--- src/rtl/snake_pkg.sv ---
// Shared snake-game definitions: playfield geometry, cell coordinates and
// the food placer state encoding.
package snake_pkg;

    localparam int unsigned GRID_W    = 64;
    localparam int unsigned GRID_H    = 48;
    localparam int unsigned COL_BITS  = 6;
    localparam int unsigned ROW_BITS  = 6;
    localparam int unsigned MAX_TRIES = 16;

    typedef struct packed {
        logic [COL_BITS-1:0] col;
        logic [ROW_BITS-1:0] row;
    } coord_t;

    typedef enum logic [2:0] {
        ST_IDLE   = 3'd0,
        ST_SAMPLE = 3'd1,
        ST_CHECK  = 3'd2,
        ST_QUERY  = 3'd3,
        ST_COMMIT = 3'd4,
        ST_FAIL   = 3'd5
    } fp_state_e;

endpackage

--- src/rtl/food_placer.sv ---
// Picks a free, in-range food cell from the random coordinate words, querying
// the snake-body logic for occupancy and retrying up to MAX_TRIES samples.
module food_placer
    import snake_pkg::*;
#(
    parameter int unsigned GRID_W    = snake_pkg::GRID_W,
    parameter int unsigned GRID_H    = snake_pkg::GRID_H,
    parameter int unsigned MAX_TRIES = snake_pkg::MAX_TRIES
) (
    input  logic                clk1,
    input  logic                rst1_n,
    input  logic                place_req,
    input  logic [9:0]          rnd_x,
    input  logic [9:0]          rnd_y,
    output logic                occ_req,
    output logic [COL_BITS-1:0] occ_x,
    output logic [ROW_BITS-1:0] occ_y,
    input  logic                occ_ack,
    input  logic                occ_hit,
    output logic [COL_BITS-1:0] food_x,
    output logic [ROW_BITS-1:0] food_y,
    output logic                food_valid,
    output logic                place_done,
    output logic                place_fail,
    output logic                busy
);

    localparam int unsigned TRY_BITS = $clog2(MAX_TRIES + 1);
    localparam logic [TRY_BITS-1:0] TRY_LIMIT = TRY_BITS'(MAX_TRIES);
    localparam logic [TRY_BITS-1:0] TRY_ONE   = TRY_BITS'(1);
    localparam logic [TRY_BITS-1:0] TRY_ZERO  = TRY_BITS'(0);

    fp_state_e             state_q, state_d;
    logic [TRY_BITS-1:0]   tries_q, tries_d;
    coord_t                cand_q, cand_d;
    coord_t                occ_q, occ_d;
    coord_t                food_q, food_d;
    logic                  occ_req_q, occ_req_d;
    logic                  food_valid_q, food_valid_d;
    logic                  place_done_q, place_done_d;
    logic                  place_fail_q, place_fail_d;
    logic                  busy_q, busy_d;
    logic                  out_of_range_s;
    logic                  tries_left_s;
    logic                  unused_rnd_s;

    // Upper random bits are discarded by the range reduction.
    assign unused_rnd_s = ^{rnd_x[9:COL_BITS], rnd_y[9:ROW_BITS]};

    assign out_of_range_s = (32'(cand_q.col) >= GRID_W) || (32'(cand_q.row) >= GRID_H);
    assign tries_left_s   = (tries_q < TRY_LIMIT);

    // Next-state and output computation for the placement FSM.
    always_comb begin
        state_d      = state_q;
        tries_d      = tries_q;
        cand_d       = cand_q;
        occ_d        = occ_q;
        food_d       = food_q;
        occ_req_d    = occ_req_q;
        food_valid_d = food_valid_q;
        place_done_d = 1'b0;
        place_fail_d = 1'b0;

        case (state_q)
            ST_IDLE: begin
                if (place_req) begin
                    tries_d = TRY_ZERO;
                    state_d = ST_SAMPLE;
                end else begin
                    state_d = ST_IDLE;
                end
            end
            ST_SAMPLE: begin
                cand_d.col = rnd_x[COL_BITS-1:0];
                cand_d.row = rnd_y[ROW_BITS-1:0];
                if (tries_q != TRY_LIMIT) begin
                    tries_d = tries_q + TRY_ONE;
                end else begin
                    tries_d = tries_q;
                end
                state_d = ST_CHECK;
            end
            ST_CHECK: begin
                if (out_of_range_s) begin
                    if (tries_left_s) begin
                        state_d = ST_SAMPLE;
                    end else begin
                        place_fail_d = 1'b1;
                        state_d      = ST_FAIL;
                    end
                end else begin
                    occ_req_d = 1'b1;
                    occ_d     = cand_q;
                    state_d   = ST_QUERY;
                end
            end
            ST_QUERY: begin
                // Outputs for COMMIT/FAIL are loaded here so they are valid
                // during the one cycle spent in those states.
                if (occ_ack) begin
                    occ_req_d = 1'b0;
                    if (!occ_hit) begin
                        food_d       = cand_q;
                        food_valid_d = 1'b1;
                        place_done_d = 1'b1;
                        state_d      = ST_COMMIT;
                    end else if (tries_left_s) begin
                        state_d = ST_SAMPLE;
                    end else begin
                        place_fail_d = 1'b1;
                        state_d      = ST_FAIL;
                    end
                end else begin
                    state_d = ST_QUERY;
                end
            end
            ST_COMMIT: begin
                state_d = ST_IDLE;
            end
            ST_FAIL: begin
                state_d = ST_IDLE;
            end
            default: begin
                occ_req_d = 1'b0;
                state_d   = ST_IDLE;
            end
        endcase

        busy_d = (state_d != ST_IDLE);
    end

    // State and output registers; reset drops occ_req and food_valid at once.
    always_ff @(posedge clk1 or negedge rst1_n) begin
        if (!rst1_n) begin
            state_q      <= ST_IDLE;
            tries_q      <= TRY_ZERO;
            cand_q       <= '0;
            occ_q        <= '0;
            food_q       <= '0;
            occ_req_q    <= 1'b0;
            food_valid_q <= 1'b0;
            place_done_q <= 1'b0;
            place_fail_q <= 1'b0;
            busy_q       <= 1'b0;
        end else begin
            state_q      <= state_d;
            tries_q      <= tries_d;
            cand_q       <= cand_d;
            occ_q        <= occ_d;
            food_q       <= food_d;
            occ_req_q    <= occ_req_d;
            food_valid_q <= food_valid_d;
            place_done_q <= place_done_d;
            place_fail_q <= place_fail_d;
            busy_q       <= busy_d;
        end
    end

    assign occ_req    = occ_req_q;
    assign occ_x      = occ_q.col;
    assign occ_y      = occ_q.row;
    assign food_x     = food_q.col;
    assign food_y     = food_q.row;
    assign food_valid = food_valid_q;
    assign place_done = place_done_q;
    assign place_fail = place_fail_q;
    assign busy       = busy_q;

endmodule

--- config.mk ---
export PLATFORM = ihp-sg13g2
export DESIGN_NAME = food_placer
export DESIGN_NICKNAME = d
export VERILOG_FILES = /design/src/rtl/snake_pkg.sv /design/src/rtl/food_placer.sv
export SDC_FILE = /design/constraint.sdc
export NUM_CORES = 1
export LEC_CHECK = 0
export ABC_AREA = 1
export ABC_CLOCK_PERIOD_IN_PS = 1200
export BUFFER_PORTS_ARGS = -buffer_cell sg13g2_buf_2
export CELL_PAD_IN_SITES_DETAIL_PLACEMENT = 1
export CELL_PAD_IN_SITES_GLOBAL_PLACEMENT = 1
export CORE_ASPECT_RATIO = 0.8
export CORE_MARGIN = 35
export CORE_UTILIZATION = 42
export DETAILED_ROUTE_END_ITERATION = 10
export PLACE_DENSITY = 0.88
export SYNTH_ARGS = -nofsm -noshare
export SYNTH_HDL_FRONTEND = slang
export SYNTH_SLANG_ARGS = --single-unit
--- constraint.sdc ---
create_clock -name clk1 -period 1.2 [get_ports clk1]
set_clock_uncertainty 0.05 [all_clocks]
set_input_delay 0.12 -clock clk1 [delete_from_list [all_inputs] [get_ports clk1]]
set_output_delay 0.12 -clock clk1 [all_outputs]
set_load 0.05 [all_outputs]
==> impl_metrics.toml, run 1 <==
[global_routing]
gr-total-overflow = 0
grt_pass1_vias = 1758
antenna_found_initial = 0
grtUsageTotal = 0.0415
grt_pass1_wl_microns = 12500
grt_max_degree = 9

[clock_network]
clock_path_buffers = 2
cts_buffers = 9
cts-root-buf = "buf_4"
ctsResizeCount = 0
clk_latency_ps = 230
cts_tree = "built"
cts-htree-levels = 3
cts_sinks = 49
postCtsSetupRepairBufs = 0
clk_pin_slew_ps = 50

[power_and_ir_drop]
p_sw_mw = 2.14
ir_drop_mv = 9.16
internal-power_mw = 4.13
finalPower_mw = 6.27
power_frac_seq = 0.545
pwr_density_cell_nw_per_um2 = 1370
p_leak_nw = 232
p_sw_frac = 0.341
pwr-share-comb = 0.350
power_frac_clock = 0.105

[final_layout]
mostFrequentLayoutCells = "dfrbpq_1 (49), buf_2 (48), nand2_1 (43)"
stdcell_count = 291
fillCellCount = 569
final_common_cell = "dfrbpq_1"
post-route-util = 0.547
final_nets = 311
diodes = 0
area_growth_pct = 22.8
drive_above_1_share = 0.268

[synthesis]
syn-cell-area_sq_um = 3720
synth_warnings = 1
ys_top_cells_by_area = "dfrbpq_1 (65%), nand2_1 (8.4%), o21ai_1 (6.8%), inv_1 (4.0%), a21oi_2 (2.3%)"
synth_seq_cells = 49
ys_seq_area_frac = 0.645
synth_nets = 231
synth_top_area_cell = "dfrbpq_1"
synth.top_cell.area_share = 0.645
synth_cell_types = 20
syn_inst = 206
syn_avg_cell_area_sq_um = 18.1

[sta]
drv_fanout = 0
grt_setup_unrepaired = "no"
fmax_mhz = 911
min_period_over_period = 0.915
slew_headroom = 0.907
max_slew.worst_pin.slew_ps = 233
hold_violations = 0
fin_ws_ps = 102
fin_tns_setup_ps = 0
drv_slew = 0
min_period_ps = 1100
setup_violations = 0

[place]
io_buffer_count = 45
hpwl_microns = 6480
routabilityCongestion = 0.491
dp_cells = 265
dp_slack_ps = 118

[die]
ios = 54
start_util = 0.446
dieArea_sq_um = 27000
core_sq_um = 8340
fp.dieW_microns = 175
taps = 0
row_count = 21
fp.dieH_microns = 154

[route]
drc = 0
detail_route.wl_per_cell_microns = 28.2
drtPass1Iterations = 4
routed_wl_microns = 8200
viasPerCell = 5.46
num_vias = 1588
drt_iter0_markers = 107
postRouteAntennaNets = 0

[critical_path]
critical_path_class = "reg2reg"
worstPathArrival_ps = 1160
r2r_start = "state_q[0]"
cp-endpoint = "food_x[2]"
crit_required_ps = 1260
critPathCaptureType = "flip-flop"
worstRegToRegCells = 6
regToRegSetupSlack_ps = 100
critPathMaxFanout = 7
setup.worst_path.start = "state_q[0]"
cp-start-kind = "flip-flop"
r2r-end = "food_x[2]"

[status]
status = "complete, no violations"

[hold_path]
min-delay-start = "rnd_y[5]"
min_path_type = "in2reg"
whs_path_depth = 3

[run]
drv_cap = 0
cell usage after synthesis (all sizes together):
master  count
a21oi      14
buf         7
dfrbpq     49
inv        28
nand2      44
nand2b      3
nand3       7
nand3b      1
nor2       19
nor2b       1
nor3        4
o21ai      28
or2         1
repair_timing:
item,in CTS,in global routing
endpoints found under the setup margin,0,0
hold buffers,8,2
hold endpoints to repair,8,2
worst max-delay path, stage by stage (launching register included):
cell      delay [ps]
dfrbpq_1         230
nand3_1          200
nor2_2           120
buf_4            150
buf_1            110
nor2_2            50
a21oi_2           60
sequential cells by signal, indices dropped and copies added, names as in the netlist:
| register | flops |
|---|---|
| cand_q | 12 |
| state_q | 3 |
| occ_req | 1 |
| tries_q | 5 |
| food_y | 6 |
| food_x | 6 |
| busy | 1 |
| food_valid | 1 |
| place_done | 1 |
| place_fail | 1 |
| occ_y | 6 |
| occ_x | 6 |
layer usage:
layer   wire length [microns]  vias to the layer above  track usage
Metal5                      0                        -            0
Metal2                   5060                      716        0.112
Metal3                   3090                       10       0.0596
Metal1                      -                      862            -
Metal4                     48                        0            0
stage by stage:
step,hold slack [ps],area (sq um)
after global placement,227,4230
after floorplan,167,3720
after global routing,5.19,4570
final,21.9,4570
after detailed placement,230,4230
after CTS,2.04,4530
worst min path at each step:
stage	to	slack (ps)
after floorplan	busy	170
after global placement	occ_y[2]	230
after detailed placement	occ_y[0]	230
after CTS	cand_q[6]	2
after global routing	cand_q[5]	5
final	cand_q[5]	20
final cells by class:
| class | instances | area [sq um] | area share |
|---|---|---|---|
| sequential | 49 | 2400 | 0.526 |
| multi-input combinational | 122 | 1070 | 0.235 |
| timing repair buffer | 76 | 769 | 0.168 |
| inverter | 28 | 154 | 0.0338 |
| clock buffer | 9 | 131 | 0.0286 |
| clock inverter | 7 | 38.1 | 0.00834 |
kinds of logic after synthesis:
group,count (synthesis),synth area share
simple gates,80,0.178
flops,49,0.645
compound gates,42,0.111
buf+inv,35,0.0659
power groups by stage:
stage	clock [mW]	sequential (mW)	combinational [mW]
3_5_place_dp	0	3.44	2.20
2_1_floorplan	0	4.06	0.833
4_1_cts	0.674	3.42	2.24
5_1_grt	0.740	3.45	2.41
6_report	0.658	3.41	2.19
3_3_place_gp	0	3.41	2.11
No activity file was read; power rests on OpenSTA's default activity.
==> inputs of run 2 (changes only) <==
Settings changed: ABC_CLOCK_PERIOD_IN_PS 1200 to 1300, CORE_UTILIZATION 42 to 45, PLACE_DENSITY 0.88 to 0.93.
Clock period 1.2 ns to 1.3 ns, I/O delays scaled along.
==> impl_metrics.toml, run 2 (synthesis gave the netlist of run 1 again) <==
[final_layout]
final_nets = 309
drive_above_1_share = 0.263
mostFrequentLayoutCells = "dfrbpq_1 (49), buf_2 (49), nand2_1 (43)"
diodes = 0
largest_reg_flops = 12
area_growth_pct = 20.9
fillCellCount = 507
largest_register = "cand_q"

[sta]
min_period_over_period = 0.914
fmax_mhz = 841
drv_slew = 0
max_slew.worst_pin.slew_ps = 227
min_period_ps = 1190
grt_setup_unrepaired = "no"
drv_fanout = 0
slew_headroom = 0.909
hold_violations = 0
fin_tns_setup_ps = 0
setup_violations = 0

[power_and_ir_drop]
pwr_density_cell_nw_per_um2 = 1270
finalPower_mw = 5.73
ir_drop_mv = 13.2
p_leak_nw = 194

[die]
dieArea_sq_um = 26000
taps = 0
fp.dieH_microns = 151
ios = 54
fp.dieW_microns = 172
row_count = 20
core_sq_um = 7660
start_util = 0.486

[route]
routed_wl_microns = 7790
num_vias = 1545
postRouteAntennaNets = 0
drtPass1Iterations = 4
drt_iter0_markers = 98
viasPerCell = 5.35
detail_route.wl_per_cell_microns = 26.9
drc = 0

[global_routing]
antenna_found_initial = 0
grtUsageTotal = 0.0416
grt_max_degree = 9
grt_pass1_vias = 1700
grt_pass1_wl_microns = 11800
gr-total-overflow = 0

[clock_network]
ctsResizeCount = 0
clk_pin_slew_ps = 50
cts-root-buf = "buf_4"
clock_path_buffers = 2
cts_buffers = 9
clk_latency_ps = 240
cts-htree-levels = 3
cts_sinks = 49
cts_tree = "built"

[place]
io_buffer_count = 45
hpwl_microns = 6300
routabilityCongestion = 0.511

[critical_path]
cp_slowest_cell = "dfrbpq_1"
critPathCaptureType = "flip-flop"
crit_chain = "nand3_1, nor2_2, buf_1, nor2_1, a21oi_1"
crit_required_ps = 1360
worstPathArrival_ps = 1250
cp-start-kind = "flip-flop"
critPathMaxFanout = 7
cpPeakStageDelay_ps = 230
critPathBufInv = 1
critPathTopFamily = "simple AND/OR/NAND/NOR gates"
critical_path_class = "reg2reg"

[status]
status = "complete, no violations"

[hold_path]
min_path_type = "in2reg"

[run]
drv_cap = 0
run 2: cell count changes in the layout (fill, tap and decap cells not counted), sizes merged:
| cell | previous run | this run |
|---|---|---|
| dlygate4sd3 | 10 | 8 |
run 2: layer usage:
metal   vias to the layer above  wire length, microns  GRT usage
Metal5                        -                     0          0
Metal4                        0                    81          0
Metal3                       12                  3600     0.0697
Metal2                      677                  4110     0.0992
Metal1                      856                     -          -
run 2: worst reg2reg max path: stages, from the launching register on:
cell	delay, ps
dfrbpq_1	230
nand3_1	210
nor2_2	200
buf_1	220
nor2_1	80
a21oi_1	80
run 2: power breakdown:
part | total (mW) | switching (mW) | internal, mW
Sequential | 3.14 | 0.201 | 2.94
Clock | 0.609 | 0.338 | 0.271
Combinational | 1.98 | 1.40 | 0.579
run 2: path summary, 6_finish.rpt:
check / startpoint / to / slack, ps / cells past startpoint
worst min-delay path: rnd_y[0] / cand_q[0] / 30 / 3
min in group asynchronous: rst1_n / tries_q[1] / 80 / 1
worst max-delay path: state_q[0] / food_x[0] / 110 / 5
max in group asynchronous: rst1_n / busy / 720 / 3
worst min register to register: occ_y[1] / occ_y[1] / 240 / 2
worst max register to register: state_q[0] / food_x[0] / 110 / 5
run 2: timing repair:
action	in CTS	in global routing
setup buffers	0	0
hold buffers	8	0
hold endpoints to repair	8	0
run 2: final cells by class:
cell class	instances	area [sq um]	area share
Clock inverter	7	38.1	0.00847
Sequential cell	49	2400	0.534
Timing Repair Buffer	74	699	0.155
Multi-Input combinational cell	122	1070	0.239
Clock buffer	9	131	0.0291
Inverter	28	154	0.0343
run 2: stage by stage:
step / hold slack (ps) / setup WS (ps) / utilization / cell area (sq um) / std cells
global route: 8.67 / 10.7 / 0.587 / 4500 / 289
global placement: 227 / 218 / 0.548 / 4200 / 265
CTS: 1.90 / 106 / 0.587 / 4500 / 289
detailed placement: 231 / 124 / 0.548 / 4200 / 265
finish: 25.8 / 112 / 0.587 / 4500 / 289
floorplan: 177 / 355 / - / 3720 / 206
==> inputs of run 3 (changes only) <==
Settings changed: BUFFER_PORTS_ARGS -buffer_cell sg13g2_buf_2 to unset, CORE_UTILIZATION 45 to 51, DONT_BUFFER_PORTS set to 1, PLACE_DENSITY 0.93 to 0.92.
==> impl_metrics.toml, run 3 (synthesis gave the netlist of run 1 again) <==
[hold_path]
min_path_type = "in2reg"

[die]
core_sq_um = 6830
start_util = 0.545
dieArea_sq_um = 24200
fp.dieH_microns = 146
ios = 54
row_count = 19
taps = 0
fp.dieW_microns = 165

[global_routing]
grtUsagemetal4 = 0
metal2_usage = 0.123
antenna_found_initial = 0
gr-usage-metal3 = 0.0630
grtUsageTotal = 0.0452
grt_pass1_wl_microns = 11800
top_usage_layer = "Metal2"
grt_max_degree = 50
grt_pass1_vias = 1537
gr-total-overflow = 0

[status]
violations = "max-fanout violations"
status = "complete, but fails checks"

[sta]
min_period_over_period = 0.912
min_period_ps = 1190
slew_headroom = 0.877
hold_violations = 0
drv_slew = 0
grt_setup_unrepaired = "no"
fin_tns_setup_ps = 0
setup_violations = 0
fmax_mhz = 843
drv_fanout = 1
max_slew.worst_pin.slew_ps = 307

[route]
drt-metal2-wl_microns = 5000
metal3_length_microns = 3150
viasPerCell = 6.29
num_vias = 1503
detail_route.wl_per_cell_microns = 34.5
routed_wl_microns = 8250
postRouteAntennaNets = 0
drtPass1Iterations = 4
wl_metal4_microns = 103
drc = 0
drt_iter0_markers = 85

[place]
io_buffer_count = 0
routabilityCongestion = 0.498
hpwl_microns = 5400

[clock_network]
clock_path_buffers = 2
clk_pin_slew_ps = 50
cts-htree-levels = 3
ctsResizeCount = 0
cts_tree = "built"
clk_latency_ps = 230
cts_buffers = 9
cts_sinks = 49
cts-root-buf = "buf_4"

[final_layout]
area_growth_pct = 11.4
fillCellCount = 425
largest_register = "cand_q"
final_nets = 259
largest_reg_flops = 12
final_common_cell = "dfrbpq_1"
diodes = 0
drive_above_1_share = 0.130
mostFrequentLayoutCells = "dfrbpq_1 (49), nand2_1 (43), inv_1 (34)"
post-route-util = 0.607

[power_and_ir_drop]
p_leak_nw = 169
pwr_density_cell_nw_per_um2 = 1350
ir_drop_mv = 9.75

[critical_path]
critPathMaxFanout = 8
worstPathArrival_ps = 1220
crit_required_ps = 1340
cp-start-kind = "flip-flop"
critical_path_class = "reg2reg"
critPathCaptureType = "flip-flop"

[run]
drv_cap = 0
run 3: cell count changes in the layout (fill, tap and decap cells not counted), sizes merged:
cell and change:
buf -54, dlygate4sd3 +4
run 3: what timing repair did:
item                      in CTS  in global routing
hold buffers                  11                  2
setup buffers                  0                  0
hold endpoints to repair      60                 50
run 3: area by class of cell:
type | count | area (sq um) | area share
clock buffer | 9 | 131 | 0.0315
clock inverter | 7 | 38.1 | 0.00919
inverter | 28 | 154 | 0.0372
timing repair buffer | 24 | 347 | 0.0836
sequential | 49 | 2400 | 0.579
multi-input combinational | 122 | 1070 | 0.259
run 3: stage by stage:
step	total power [mW]	setup WS (ps)	hold slack, ps	area (sq um)	cells
final	5.57	114	49.2	4140	239
after global placement	4.79	208	182	3730	210
after CTS	5.55	92.7	-32.2	4080	237
after global routing	5.84	7.25	28.4	4140	239
after detailed placement	4.89	151	187	3730	210
after floorplan	4.51	355	177	3720	206
run 3: path summary, 6_finish.rpt:
kind / endpoint / depth (start not counted) / slack [ps] / start
setup / recovery: cand_q[1] / 6 / 110 / state_q[0]
hold / removal: state_q[1] / 3 / 50 / occ_ack
setup reg to reg: cand_q[1] / 6 / 110 / state_q[0]
hold reg to reg: food_x[2] / 2 / 270 / cand_q[8]
max in group asynchronous: food_x[1] / 1 / 1090 / rst1_n
min in group asynchronous: busy / 1 / 70 / rst1_n
run 3: per-layer routing:
layer	vias to the layer above	share of wire
Metal1	754	-
Metal5	-	0
Metal4	0	0.012
Metal2	731	0.61
Metal3	18	0.38
run 3: critical path, cell delays in order (launching register included):
cell and delay (ps):
dfrbpq_1 230, inv_1 60, nor3_2 100, buf_1 190
buf_1 210, nand2_1 110, o21ai_1 80
run 3: power breakdown:
group | switching, mW | internal [mW] | total (mW)
clock | 0.355 | 0.272 | 0.627
combinational | 0.710 | 0.385 | 1.10
sequential | 0.910 | 2.94 | 3.85
